[src/rtl/mult_cell_arbiter.sv]
`default_nettype none
// ============================================================================
// Module   : mult_cell_arbiter
// Purpose  : Round-robin time-sharing of one pipelined 32-bit multiply cell
//            among up to four requesters. Each requester owns a slot
//            (IDLE -> INFLIGHT -> DONE) and a response register that holds
//            its result until the requester accepts it.
// Ports    : clk, reset (async, active-high)
//            req_valid/req_ready/req_a/req_b       request side, 32b packed
//            resp_valid/resp_ready/resp_data       response side, 32b packed
//            mul_src1/mul_src2/mul_cell_result     multiply cell interface
//            busy                                  any slot not IDLE
// Revision : 1.0 - initial release
// ============================================================================
module mult_cell_arbiter #(
    parameter int NUM_REQ      = 2,
    parameter int CELL_LATENCY = 1
) (
    input  logic                  clk,
    input  logic                  reset,
    input  logic [NUM_REQ-1:0]    req_valid,
    output logic [NUM_REQ-1:0]    req_ready,
    input  logic [32*NUM_REQ-1:0] req_a,
    input  logic [32*NUM_REQ-1:0] req_b,
    output logic [NUM_REQ-1:0]    resp_valid,
    input  logic [NUM_REQ-1:0]    resp_ready,
    output logic [32*NUM_REQ-1:0] resp_data,
    output logic [31:0]           mul_src1,
    output logic [31:0]           mul_src2,
    input  logic [31:0]           mul_cell_result,
    output logic                  busy
);

    typedef enum logic [1:0] {
        S_IDLE     = 2'd0,
        S_INFLIGHT = 2'd1,
        S_DONE     = 2'd2
    } slot_state_t;

    slot_state_t             r_state [NUM_REQ];
    logic [1:0]              r_ptr;
    logic [CELL_LATENCY-1:0] r_tag_vld;
    logic [1:0]              r_tag_id [CELL_LATENCY];

    logic       w_gnt_vld;
    logic [1:0] w_gnt_id;
    logic [1:0] w_next_ptr;
    logic       w_cap_vld;
    logic [1:0] w_cap_id;
    int         w_idx;

    // Round-robin search: visit requesters ptr, ptr+1, ... with wrap and
    // take the first eligible one (valid request and slot IDLE).
    always_comb begin
        w_gnt_vld = 1'b0;
        w_gnt_id  = 2'd0;
        w_idx     = 0;
        for (int k = 0; k < NUM_REQ; k++) begin
            w_idx = int'(r_ptr) + k;
            if (w_idx >= NUM_REQ) begin
                w_idx = w_idx - NUM_REQ;
            end
            for (int i = 0; i < NUM_REQ; i++) begin
                if (!w_gnt_vld && (i == w_idx) && req_valid[i] &&
                    (r_state[i] == S_IDLE)) begin
                    w_gnt_vld = 1'b1;
                    w_gnt_id  = 2'(i);
                end
            end
        end
    end

    assign w_next_ptr = ((int'(w_gnt_id) + 1) >= NUM_REQ) ? 2'd0 : (w_gnt_id + 2'd1);

    // Operands are forced to zero outside grant cycles so the cell inputs
    // do not toggle with unrelated requester traffic.
    always_comb begin
        req_ready = '0;
        mul_src1  = 32'd0;
        mul_src2  = 32'd0;
        for (int i = 0; i < NUM_REQ; i++) begin
            if (w_gnt_vld && (w_gnt_id == 2'(i))) begin
                req_ready[i] = 1'b1;
                mul_src1     = req_a[32*i +: 32];
                mul_src2     = req_b[32*i +: 32];
            end
        end
    end

    // The tag travels alongside the operation through the cell; the last
    // stage lines up with the cycle in which the cell result is valid.
    assign w_cap_vld = r_tag_vld[CELL_LATENCY-1];
    assign w_cap_id  = r_tag_id[CELL_LATENCY-1];

    always_ff @(posedge clk or posedge reset) begin
        if (reset) begin
            r_tag_vld <= '0;
            for (int s = 0; s < CELL_LATENCY; s++) begin
                r_tag_id[s] <= 2'd0;
            end
        end else begin
            r_tag_vld[0] <= w_gnt_vld;
            r_tag_id[0]  <= w_gnt_id;
            for (int s = 1; s < CELL_LATENCY; s++) begin
                r_tag_vld[s] <= r_tag_vld[s-1];
                r_tag_id[s]  <= r_tag_id[s-1];
            end
        end
    end

    always_ff @(posedge clk or posedge reset) begin
        if (reset) begin
            r_ptr     <= 2'd0;
            resp_data <= '0;
            for (int i = 0; i < NUM_REQ; i++) begin
                r_state[i] <= S_IDLE;
            end
        end else begin
            if (w_gnt_vld) begin
                r_ptr <= w_next_ptr;
            end
            for (int i = 0; i < NUM_REQ; i++) begin
                case (r_state[i])
                    S_IDLE: begin
                        if (req_valid[i] && req_ready[i]) begin
                            r_state[i] <= S_INFLIGHT;
                        end
                    end
                    S_INFLIGHT: begin
                        if (w_cap_vld && (w_cap_id == 2'(i))) begin
                            r_state[i]          <= S_DONE;
                            resp_data[32*i +: 32] <= mul_cell_result;
                        end
                    end
                    S_DONE: begin
                        if (resp_ready[i]) begin
                            r_state[i] <= S_IDLE;
                        end
                    end
                    default: r_state[i] <= S_IDLE;
                endcase
            end
        end
    end

    // Decoded directly from the slot registers, so both outputs are glitch
    // free and busy drops in the cycle after the final accept.
    always_comb begin
        resp_valid = '0;
        busy       = 1'b0;
        for (int i = 0; i < NUM_REQ; i++) begin
            resp_valid[i] = (r_state[i] == S_DONE);
            if (r_state[i] != S_IDLE) begin
                busy = 1'b1;
            end
        end
    end

endmodule
`default_nettype wire

[config.mk]
export PLATFORM = ihp-sg13g2
export DESIGN_NAME = mult_cell_arbiter
export DESIGN_NICKNAME = d
export VERILOG_FILES = /design/src/rtl/mult_cell_arbiter.sv
export SDC_FILE = /design/constraint.sdc
export NUM_CORES = 1
export LEC_CHECK = 0
export BUFFER_PORTS_ARGS = -buffer_cell sg13g2_buf_2
export CORE_MARGIN = 35
export CORE_UTILIZATION = 45
export DETAILED_ROUTE_END_ITERATION = 10
export GPL_ROUTABILITY_DRIVEN = 0
export GPL_TIMING_DRIVEN = 0
export PLACE_DENSITY = 0.81
export SLEW_MARGIN = 20
export SYNTH_ARGS = -nofsm -noshare
export SYNTH_HDL_FRONTEND = slang
export SYNTH_SLANG_ARGS = --single-unit
export TNS_END_PERCENT = 10
[constraint.sdc]
create_clock -name clk -period 3.1 [get_ports clk]
set_input_delay 0.465 -clock clk [delete_from_list [all_inputs] [get_ports clk]]
set_output_delay 0.465 -clock clk [all_outputs]
set_load 0.005 [all_outputs]
==> results.md, run 1 <==
- Minimum clock period: 2.29 ns
- DRT antenna net count: 0
- Mapped Cells: 386
- CTS max path bufs: 2
- Final Hold Violating Endpoints: 0
- Logic pwr share: 0.387
- Critical path depth: 11
- Count of final max-slew check failures: 0
- Clock sinks: 71
- Peak VDD IR: 4.29 mV
- Static Leak: 378 nW
- Avg Cell Area, Syn: 17.9 sq um
- Critical path class: reg2out
- PostCTS Resize Cnt: 0
- Post-Syn Area: 0.00693 sq mm
- Outcome: complete, but fails checks
- Worst setup margin: 0.807 ns
- Starting Density: 0.462
- TAP cells: 0
- Metal3 wire len: 12.1 mm
- Flops & latches, synth: 71
- Area used by multi-input combinational logic: 0.00255 sq mm
- Worst-Margin Slew: 0.286 ns
- Final Skew: 0.00327 ns
- Crit share post-route: 0.740
- # hold bufs at CTS: 0
- Critical path buffers and inverters: 7
- Die area: 0.0377 sq mm
- Pwr per Cell Area: 416 mW/mm^2
- Via Count: 4073
- Post-layout nets: 908
- Vias in the first global route: 4122
- Core ar.: 0.0150 sq mm
- Final Total Pwr: 4.31 mW
- TritonRoute pass-1 iters: 4
- Die Width: 194 um
- # IOs: 299
- Share of layout cells above drive strength 1: 0.453
- Placed Area: 0.00991 sq mm
- Max_slew headroom: 0.886
- R2R cell count: 6
- Peak Freq: 436 MHz
- Number of max-cap violations: 0
- # setup viols final: 0
- Crit path arrival time: 1.83 ns
- CTS buffer count: 17
- Global router's overall resource usage: 0.0948
- P&R area growth vs syn: 49.5%
- Filler instances: 702
- Metal4 routed WL: 750 um
- Worst hold slack: 0.315 ns
- Yosys warns: 1
- IO Port Bufs: 298
- CTS tree: built
- Most common cell after layout, fill and taps aside: buf_2
- P_sw: 1.14 mW
- Register area share after synthesis: 0.502
- Switch share: 0.264
- CP max stage cell: buf_1
- Dpl cells: 723
- Post-Route Utilization: 0.691
- # H-tree levels: 4
- DR vias/cell: 5.44
- Register-to-register path setup slack: 1.77 ns
- Failing checks: fanout limit
- Reg area: 0.00348 sq mm
- Non-filler cells in the finished layout: 749
- Max-fanout violation count: 1
- CP top delay family: buffers and inverters
- CP Capture Type: output pin
- Wirelength, routed: 27.6 mm
- Cell-internal power: 3.17 mW
- Post-CTS setup buffers: 0
- Max incr delay on CP: 0.25 ns
- Routed Metal2 length: 14.8 mm
- Crit path required time: 2.63 ns
- Worst Path Max Fanout: 8
- DP Wirelength: 24.5 mm
- Critical Path, Cell by Cell: nor2_2 > and2_1 > buf_8 > a21o_1 > buf_4 > buf_16 > buf_1 > buf_16 > buf_1 > o21ai_1 > buf_2
- Routed len/inst: 36.8 um
- Initial antenna violation count: 0
- Clock latency on the worst-skew pair: 0.33 ns
- Die H: 194 um
- # rows: 32
- Crit path launch type: flip-flop
- Synth unique cells: 18
- Starting DRT DRC Count: 299
- Min-delay worst type: reg2reg
- Pre-CTS worst setup slack: 0.892 ns
- N_diodes: 0
- Clock Tree Root: buf_4
- Hold path depth: 1
- Grt ovf: 0
- Unrepaired setup endpoints after global routing: no
- Final instance area: 0.0104 sq mm
- Drt drc: 0
- Clock power frac: 0.149
- Sequential power share: 0.465
- Setup_tns: 0 ns
- First-pass GRT wire length: 36.7 mm
- Syn nets: 552
- Largest net degree at the start of global routing: 17
- Clk slew on worst S/H paths: 0.03 ns
- Most frequent cells in the layout: 307 x buf_2, 76 x inv_1, 71 x dfrbpq_1
layer usage:
metal / track usage / part of all wire / vias to the layer above
Metal1: - / - / 2056
Metal2: 0.236 / 0.54 / 1908
Metal3: 0.151 / 0.44 / 109
Metal4: 0.00188 / 0.027 / 0
Metal5: 0 / 0 / -
path summary, 6_finish.rpt:
check	startpoint	end
max	r_state[1]	mul_src2[11]
min	resp_data[5]	resp_data[5]
max reg2reg	r_tag_vld	resp_data[12]
min reg2reg	resp_data[5]	resp_data[5]
max in group asynchronous	reset	resp_data[32]
min in group asynchronous	reset	r_state[3]
sequential cells by signal, indices dropped and copies added, names as in the netlist:
| register | cells |
|---|---|
| resp_data | 64 |
| r_state | 4 |
| r_ptr | 1 |
| r_tag_id | 1 |
| r_tag_vld | 1 |
power by group through the flow:
stage	Clock (mW)	Combinational [mW]	Sequential (mW)
after floorplan	0	0.786	1.99
after detailed placement	0	1.67	2.01
after global routing	0.683	1.80	2.04
after CTS	0.650	1.69	2.01
final	0.640	1.67	2.00
after global placement	0	1.60	1.99
cells in the mapped netlist:
| cell type | n | area share |
|---|---|---|
| a21o_1 | 1 | 0.0018 |
| inv_1 | 67 | 0.053 |
| nor2b_1 | 5 | 0.0065 |
| buf_2 | 9 | 0.012 |
| nor2_2 | 2 | 0.0031 |
| dfrbpq_1 | 71 | 0.50 |
| and2_1 | 2 | 0.0026 |
| buf_8 | 5 | 0.017 |
| nand2b_1 | 7 | 0.0092 |
| buf_1 | 9 | 0.0094 |
| mux2_1 | 64 | 0.17 |
| o21ai_1 | 66 | 0.086 |
| nor2_1 | 1 | 0.0010 |
| buf_4 | 3 | 0.0063 |
| nand3_1 | 65 | 0.085 |
| nand2_1 | 3 | 0.0031 |
| or2_1 | 1 | 0.0013 |
| buf_16 | 5 | 0.033 |
cells by family (layout without fill, tap and decap cells):
kind of cell	count (synthesis)	count (layout)	share of synthesized area
buffers and inverters	98	461	0.130
and+or+nand+nor	86	86	0.112
DFF	71	71	0.502
AOI/OAI and AO/OA	67	67	0.0883
muxes	64	64	0.168
cell type report:
| cell class | instances | share of cell area |
|---|---|---|
| clock inverters | 9 | 0.00473 |
| plain buffers | 31 | 0.0517 |
| multi-input cells | 217 | 0.246 |
| clock buffers | 17 | 0.0378 |
| repair buffers | 337 | 0.288 |
| inverters | 67 | 0.0352 |
| flip-flops and latches | 71 | 0.336 |
No activity file was read; power rests on OpenSTA's default activity.
==> inputs of run 2 (changes only) <==
ABC_AREA = 1   (was not set)
CORE_UTILIZATION = 43   (was 45)
PLACE_DENSITY = 0.78   (was 0.81)
clock period = 2.2 ns   (was 3.1 ns; I/O delays follow)
==> results.md, run 2 <==
- # IOs: 299 (unchanged)
- Yosys warns: 1 (unchanged)
- Starting Density: 0.447 (-0.0153)
- Ranking of synthesized cells by area: dfrbpq_1 51%, nand2_1 21%, nand3_1 8.8%, o21ai_1 8.8%, inv_1 3.4%
- Setup_tns: 0 ns (unchanged)
- DP Wirelength: 26.9 mm (+9.8%)
- CP max stage cell: dfrbpq_1
- Minimum clock period: 2.03 ns
- Failing checks: fanout limit
- Crit share post-route: 0.921
- # setup viols final: 0 (unchanged)
- Critical path class: reg2out
- Crit path arrival time: 1.70 ns (-0.13 ns)
- Share of layout cells above drive strength 1: 0.385 (-0.0679)
- CTS buffer count: 17 (unchanged)
- Max_slew headroom: 0.901 (+0.0148)
- Pwr per Cell Area: 574 mW/mm^2 (+38%)
- P&R area growth vs syn: 51.5%
- Register area share after synthesis: 0.513 (+0.0112)
- N_diodes: 0 (unchanged)
- Filler instances: 777 (+11%)
- CTS max path bufs: 2 (unchanged)
- DRT antenna net count: 0 (unchanged)
- Clock sinks: 71 (unchanged)
- Most frequent cells in the layout: 309 x buf_2, 198 x nand2_1, 71 x dfrbpq_1
- Die Width: 196 um (+0.75%)
- Die area: 0.0382 sq mm (+1.5%)
- Max-fanout violation count: 1 (unchanged)
- Global router's overall resource usage: 0.101 (+0.00661)
- Number of max-cap violations: 0 (unchanged)
- Non-filler cells in the finished layout: 863 (+15%)
- Post-CTS setup buffers: 0 (unchanged)
- Critical Path, Cell by Cell: inv_1 > nand3_1 > a21oi_2 > buf_2 > buf_1 > buf_4 > buf_1 > nand2_1 > nand2_1 > buf_2
- Most flops, register: resp_data
- Count leader, synth: nand2_1
- Crit path required time: 1.87 ns (-0.76 ns)
- Largest net degree at the start of global routing: 17 (unchanged)
- TritonRoute pass-1 iters: 4 (unchanged)
- Top Registers: resp_data: 64 flops, r_state: 4 flops
- Clk slew on worst S/H paths: 0.03 ns (about the same)
- Static Leak: 379 nW (about the same)
- # hold bufs at CTS: 0 (unchanged)
- Die H: 196 um (+0.75%)
- Post-Syn Area: 0.00678 sq mm (-2.2%)
- Largest register FFs: 64 (unchanged)
- Area leader, netlist: dfrbpq_1
- DR vias/cell: 5.65 (+4.0%)
- Max incr delay on CP: 0.19 ns (-0.06 ns)
- Final instance area: 0.0103 sq mm (-0.82%)
- TAP cells: 0 (unchanged)
- Min-delay worst type: in2reg
- CTS tree: built
- Final Total Pwr: 5.90 mW (+37%)
- Post-Route Utilization: 0.678 (-0.0136)
- Wirelength, routed: 30.3 mm (+9.9%)
- Final Hold Violating Endpoints: 0 (unchanged)
- Worst-Margin Slew: 0.249 ns (-0.0372 ns)
- Count of final max-slew check failures: 0 (unchanged)
- Unrepaired setup endpoints after global routing: no
- Flops & latches, synth: 71 (unchanged)
- Reg area: 0.00348 sq mm (unchanged)
- Worst Path Max Fanout: 8 (unchanged)
- Syn nets: 657 (+19%)
- Synth top area share: 0.513 (+0.0112)
- First-pass GRT wire length: 41.6 mm (+13%)
- Initial antenna violation count: 0 (unchanged)
- Area used by multi-input combinational logic: 0.00277 sq mm (+8.5%)
- Avg Cell Area, Syn: 13.8 sq um (-23%)
- Clock latency on the worst-skew pair: 0.33 ns (about the same)
- Vias in the first global route: 4786 (+16%)
- Via Count: 4879 (+20%)
- Grt ovf: 0 (unchanged)
- # H-tree levels: 4 (unchanged)
- Final Skew: 0.00691 ns (+0.00364 ns)
- PostCTS Resize Cnt: 0 (unchanged)
- Synth unique cells: 15 (-3)
- Peak VDD IR: 10.3 mV (+140%)
- Core ar.: 0.0152 sq mm (+1.2%)
- Dpl cells: 837 (+16%)
- # rows: 32 (unchanged)
- Most common cell after layout, fill and taps aside: buf_2
- IO Port Bufs: 298 (unchanged)
- Clock Tree Root: buf_4
- Peak Freq: 493 MHz
- Dominant synthesized flop cell: dfrbpq_1
- Crit path launch type: flip-flop
- Drt drc: 0 (unchanged)
- Synth top cells by count: 198 x nand2_1, 71 x dfrbpq_1, 66 x nand3_1, 66 x o21ai_1, 42 x inv_1
- Placed Area: 0.00983 sq mm (-0.86%)
- Mapped Cells: 491 (+27%)
- Starting DRT DRC Count: 394 (+32%)
- Routed len/inst: 35.1 um (-4.6%)
- Outcome: complete, but fails checks
- CP Capture Type: output pin
- Post-layout nets: 1022 (+13%)
[run 2: cell types whose count changed in the layout (fill, tap and decap cells not counted), moves of 5 or more]
cell     change
nand2_1    +195
buf_1       +20
inv_1       -25
buf_16       -5
mux2_1      -64
nor2b_1      -5
buf_8        -5
[run 2: path summary, 6_finish.rpt]
check | cells after the start | start | slack [ns] | end
min in group asynchronous | 3 | reset | 0.39 | resp_data[9]
max | 10 | r_state[1] | 0.17 | mul_src1[30]
max in group asynchronous | 5 | reset | 1.22 | resp_data[24]
min reg2reg | 2 | resp_data[11] | 0.29 | resp_data[11]
max reg2reg | 8 | r_state[2] | 0.92 | resp_data[26]
min | 3 | mul_cell_result[11] | 0.19 | resp_data[43]
[run 2: cell type report]
| cell class | instances | share of cell area |
|---|---|---|
| Multi-Input combinational cell | 343 | 0.269 |
| Clock inverter | 9 | 0.00477 |
| Inverter | 42 | 0.0223 |
| Timing Repair Buffer | 346 | 0.297 |
| Sequential cell | 71 | 0.339 |
| Buffer | 35 | 0.0295 |
| Clock buffer | 17 | 0.0382 |
[run 2: worst max-delay path, delay by kind of cell, from the launching register on]
| family | cells | cell delay (ns) |
|---|---|---|
| compound gates | 1 | 0.12 |
| buf+inv | 6 | 0.78 |
| flops | 1 | 0.19 |
| simple gates | 3 | 0.27 |
[run 2: power breakdown]
group	switching, mW	internal, mW
combinational	1.21	0.964
sequential	0.201	2.61
clock	0.355	0.560
[run 2: per-stage QoR]
step                      hold WS (ns)  setup slack, ns
after floorplan                  0.276            0.424
after global placement           0.277          -0.0280
after detailed placement         0.280            0.415
after CTS                        0.172            0.153
after global routing             0.166           0.0142
final                            0.185            0.173
[run 2: cell families (layout without fill, tap and decap cells)]
family,after synthesis,count (layout),share of synthesized area
AOI/OAI and AO/OA,67,67,0.0905
buffers and inverters,77,449,0.0784
DFF,71,71,0.513
and+or+nand+nor,276,276,0.318
[run 2: metal layers]
metal   vias to the layer above  GRT usage  wire [um]
Metal3                      190      0.155      12900
Metal2                     2332      0.261      16400
Metal5                        -          0          4
Metal4                        2    0.00123       1050
Metal1                     2355          -          -
==> inputs of run 3 (changes only) <==
CORE_UTILIZATION = 45   (was 43)
CTS_BUF_LIST = sg13g2_buf_4 sg13g2_buf_8   (was not set)
PLACE_DENSITY = 0.81   (was 0.78)
clock period = 2.45 ns   (was 2.2 ns; I/O delays follow)
==> results.md, run 3 (same netlist as run 2, synthesis figures left out) <==
- Min-delay worst type: in2reg
- RR Endpoint: resp_data[39]
- Die H: 193 um (-1.4%)
- Max-fanout violation count: 1 (unchanged)
- Register-to-register path setup slack: 1.15 ns (+0.23 ns)
- Reg2reg start: r_state[1]
- Starting DRT DRC Count: 390 (-1.0%)
- TritonRoute pass-1 iters: 5 (+1)
- Worst setup margin: 0.393 ns (+0.220 ns)
- # rows: 31 (-3.1%)
- Final Hold Violating Endpoints: 0 (unchanged)
- Minimum clock period: 2.06 ns
- Global router's overall resource usage: 0.109 (+0.00728)
- Most frequent cells in the layout: 309 x buf_2, 198 x nand2_1, 71 x dfrbpq_1
- Min-delay src: resp_ready[0]
- Max_slew headroom: 0.900 (about the same)
- Clock Tree Root: buf_4
- CTS tree: built
- Via Count: 4847 (-0.66%)
- Top Registers: resp_data: 64 flops, r_state: 4 flops
- # setup viols final: 0 (unchanged)
- Largest net degree at the start of global routing: 17 (unchanged)
- Core ar.: 0.0143 sq mm (-5.4%)
- Crit path arrival time: 1.69 ns (about the same)
- Clock sinks: 71 (unchanged)
- DP Wirelength: 27.6 mm (+2.7%)
- N_diodes: 0 (unchanged)
- CP Capture Type: output pin
- Placed Area: 0.00982 sq mm (about the same)
- Filler instances: 732 (-5.8%)
- Hold Path Sink: r_state[3]
- Hold path depth: 3 (unchanged)
- CTS buffer count: 17 (unchanged)
- # H-tree levels: 4 (unchanged)
- Post-CTS setup buffers: 0 (unchanged)
- Peak Freq: 486 MHz
- Starting Density: 0.472 (+0.0253)
- Worst hold slack: 0.229 ns (+0.0439 ns)
- Final instance area: 0.0103 sq mm (about the same)
- Worst-Margin Slew: 0.250 ns (+0.000618 ns)
- Count of final max-slew check failures: 0 (unchanged)
- Die area: 0.0371 sq mm (-2.9%)
- Unrepaired setup endpoints after global routing: no
- CTS max path bufs: 2 (unchanged)
- DRT antenna net count: 0 (unchanged)
- Number of max-cap violations: 0 (unchanged)
- Vias in the first global route: 4852 (+1.4%)
- # IOs: 299 (unchanged)
- Pwr per Cell Area: 519 mW/mm^2 (-9.6%)
- Worst Path Max Fanout: 8 (unchanged)
- Crit path launch type: flip-flop
- Peak VDD IR: 13.4 mV (+31%)
- Die Width: 193 um (-1.4%)
- PostCTS Resize Cnt: 0 (unchanged)
- Wirelength, routed: 31.0 mm (+2.3%)
- R2R cell count: 8 (unchanged)
- Share of layout cells above drive strength 1: 0.385 (+0.000446)
- Post-layout nets: 1021 (-0.098%)
- Clock latency on the worst-skew pair: 0.33 ns (about the same)
- Critical path class: reg2out
- DR vias/cell: 5.62 (-0.54%)
- Crit path required time: 2.08 ns (+0.21 ns)
- Initial antenna violation count: 0 (unchanged)
- Largest register FFs: 64 (unchanged)
- Pre-CTS worst setup slack: 0.589 ns (+0.174 ns)
- Failing checks: fanout limit
- Final Skew: 0.00851 ns (+0.00161 ns)
- Crit share post-route: 0.840
- Setup_tns: 0 ns (unchanged)
- IO Port Bufs: 298 (unchanged)
- First-pass GRT wire length: 42.5 mm (+2.1%)
- Outcome: complete, but fails checks
- CP Launch Point: r_state[0]
- Static Leak: 323 nW (-15%)
- Clk slew on worst S/H paths: 0.03 ns (about the same)
- Routed len/inst: 36.0 um (+2.4%)
- P&R area growth vs syn: 51.4% (about the same)
- # hold bufs at CTS: 0 (unchanged)
- Drt drc: 0 (unchanged)
- TAP cells: 0 (unchanged)
- Most flops, register: resp_data
- Most common cell after layout, fill and taps aside: buf_2
- Grt ovf: 0 (unchanged)
## run 3: cell types whose count changed in the layout (fill, tap and decap cells not counted)
| cell | before | now |
|---|---|---|
| buf_1 | 68 | 67 |
## run 3: worst max-delay path: stages (launching register included)
cell and delay [ns]:
dfrbpq_1 0.22, inv_1 0.07, nand3_1 0.13, a21oi_2 0.11
buf_2 0.10, buf_1 0.17, buf_4 0.15, buf_1 0.17
nand2_1 0.09, nand2_1 0.05, buf_2 0.09
## run 3: report_power, final
part           switching, mW  total [mW]  internal [mW]
Sequential             0.191        2.53           2.34
Clock                  0.318       0.820          0.502
Combinational           1.11        1.97          0.865
## run 3: metal layers
metal | track usage | up-vias | wire, um
Metal1 | - | 2354 | -
Metal2 | 0.278 | 2291 | 16600
Metal3 | 0.166 | 202 | 13200
Metal4 | 0.00260 | 0 | 1280
Metal5 | 0 | - | 0
## run 3: metrics by stage
step | util | power, mW | instances
floorplan | - | 3.28 | 491
global placement | 0.661 | 4.36 | 789
detailed placement | 0.685 | 4.52 | 836
CTS | 0.715 | 5.35 | 862
global route | 0.715 | 5.62 | 862
finish | 0.715 | 5.33 | 862
## run 3: how the worst max path moves through the flow
stage | cells after the start | end | slack, ns
finish | 10 | mul_src1[2] | 0.39
global route | 10 | mul_src2[27] | 0.24
CTS | 10 | mul_src1[2] | 0.39
detailed placement | 10 | mul_src1[2] | 0.59
global placement | 2 | r_state[2] | 0.22
floorplan | 1 | r_ptr[0] | 0.64
## run 3: final cells by class
class,count,area [sq um],share of cell area
Sequential cell,71,3480,0.339
Clock buffer,17,392,0.0382
Multi-Input combinational cell,343,2770,0.270
Clock inverter,9,49.0,0.00477
Buffer,35,303,0.0295
Timing Repair Buffer,345,3040,0.297
Inverter,42,229,0.0223
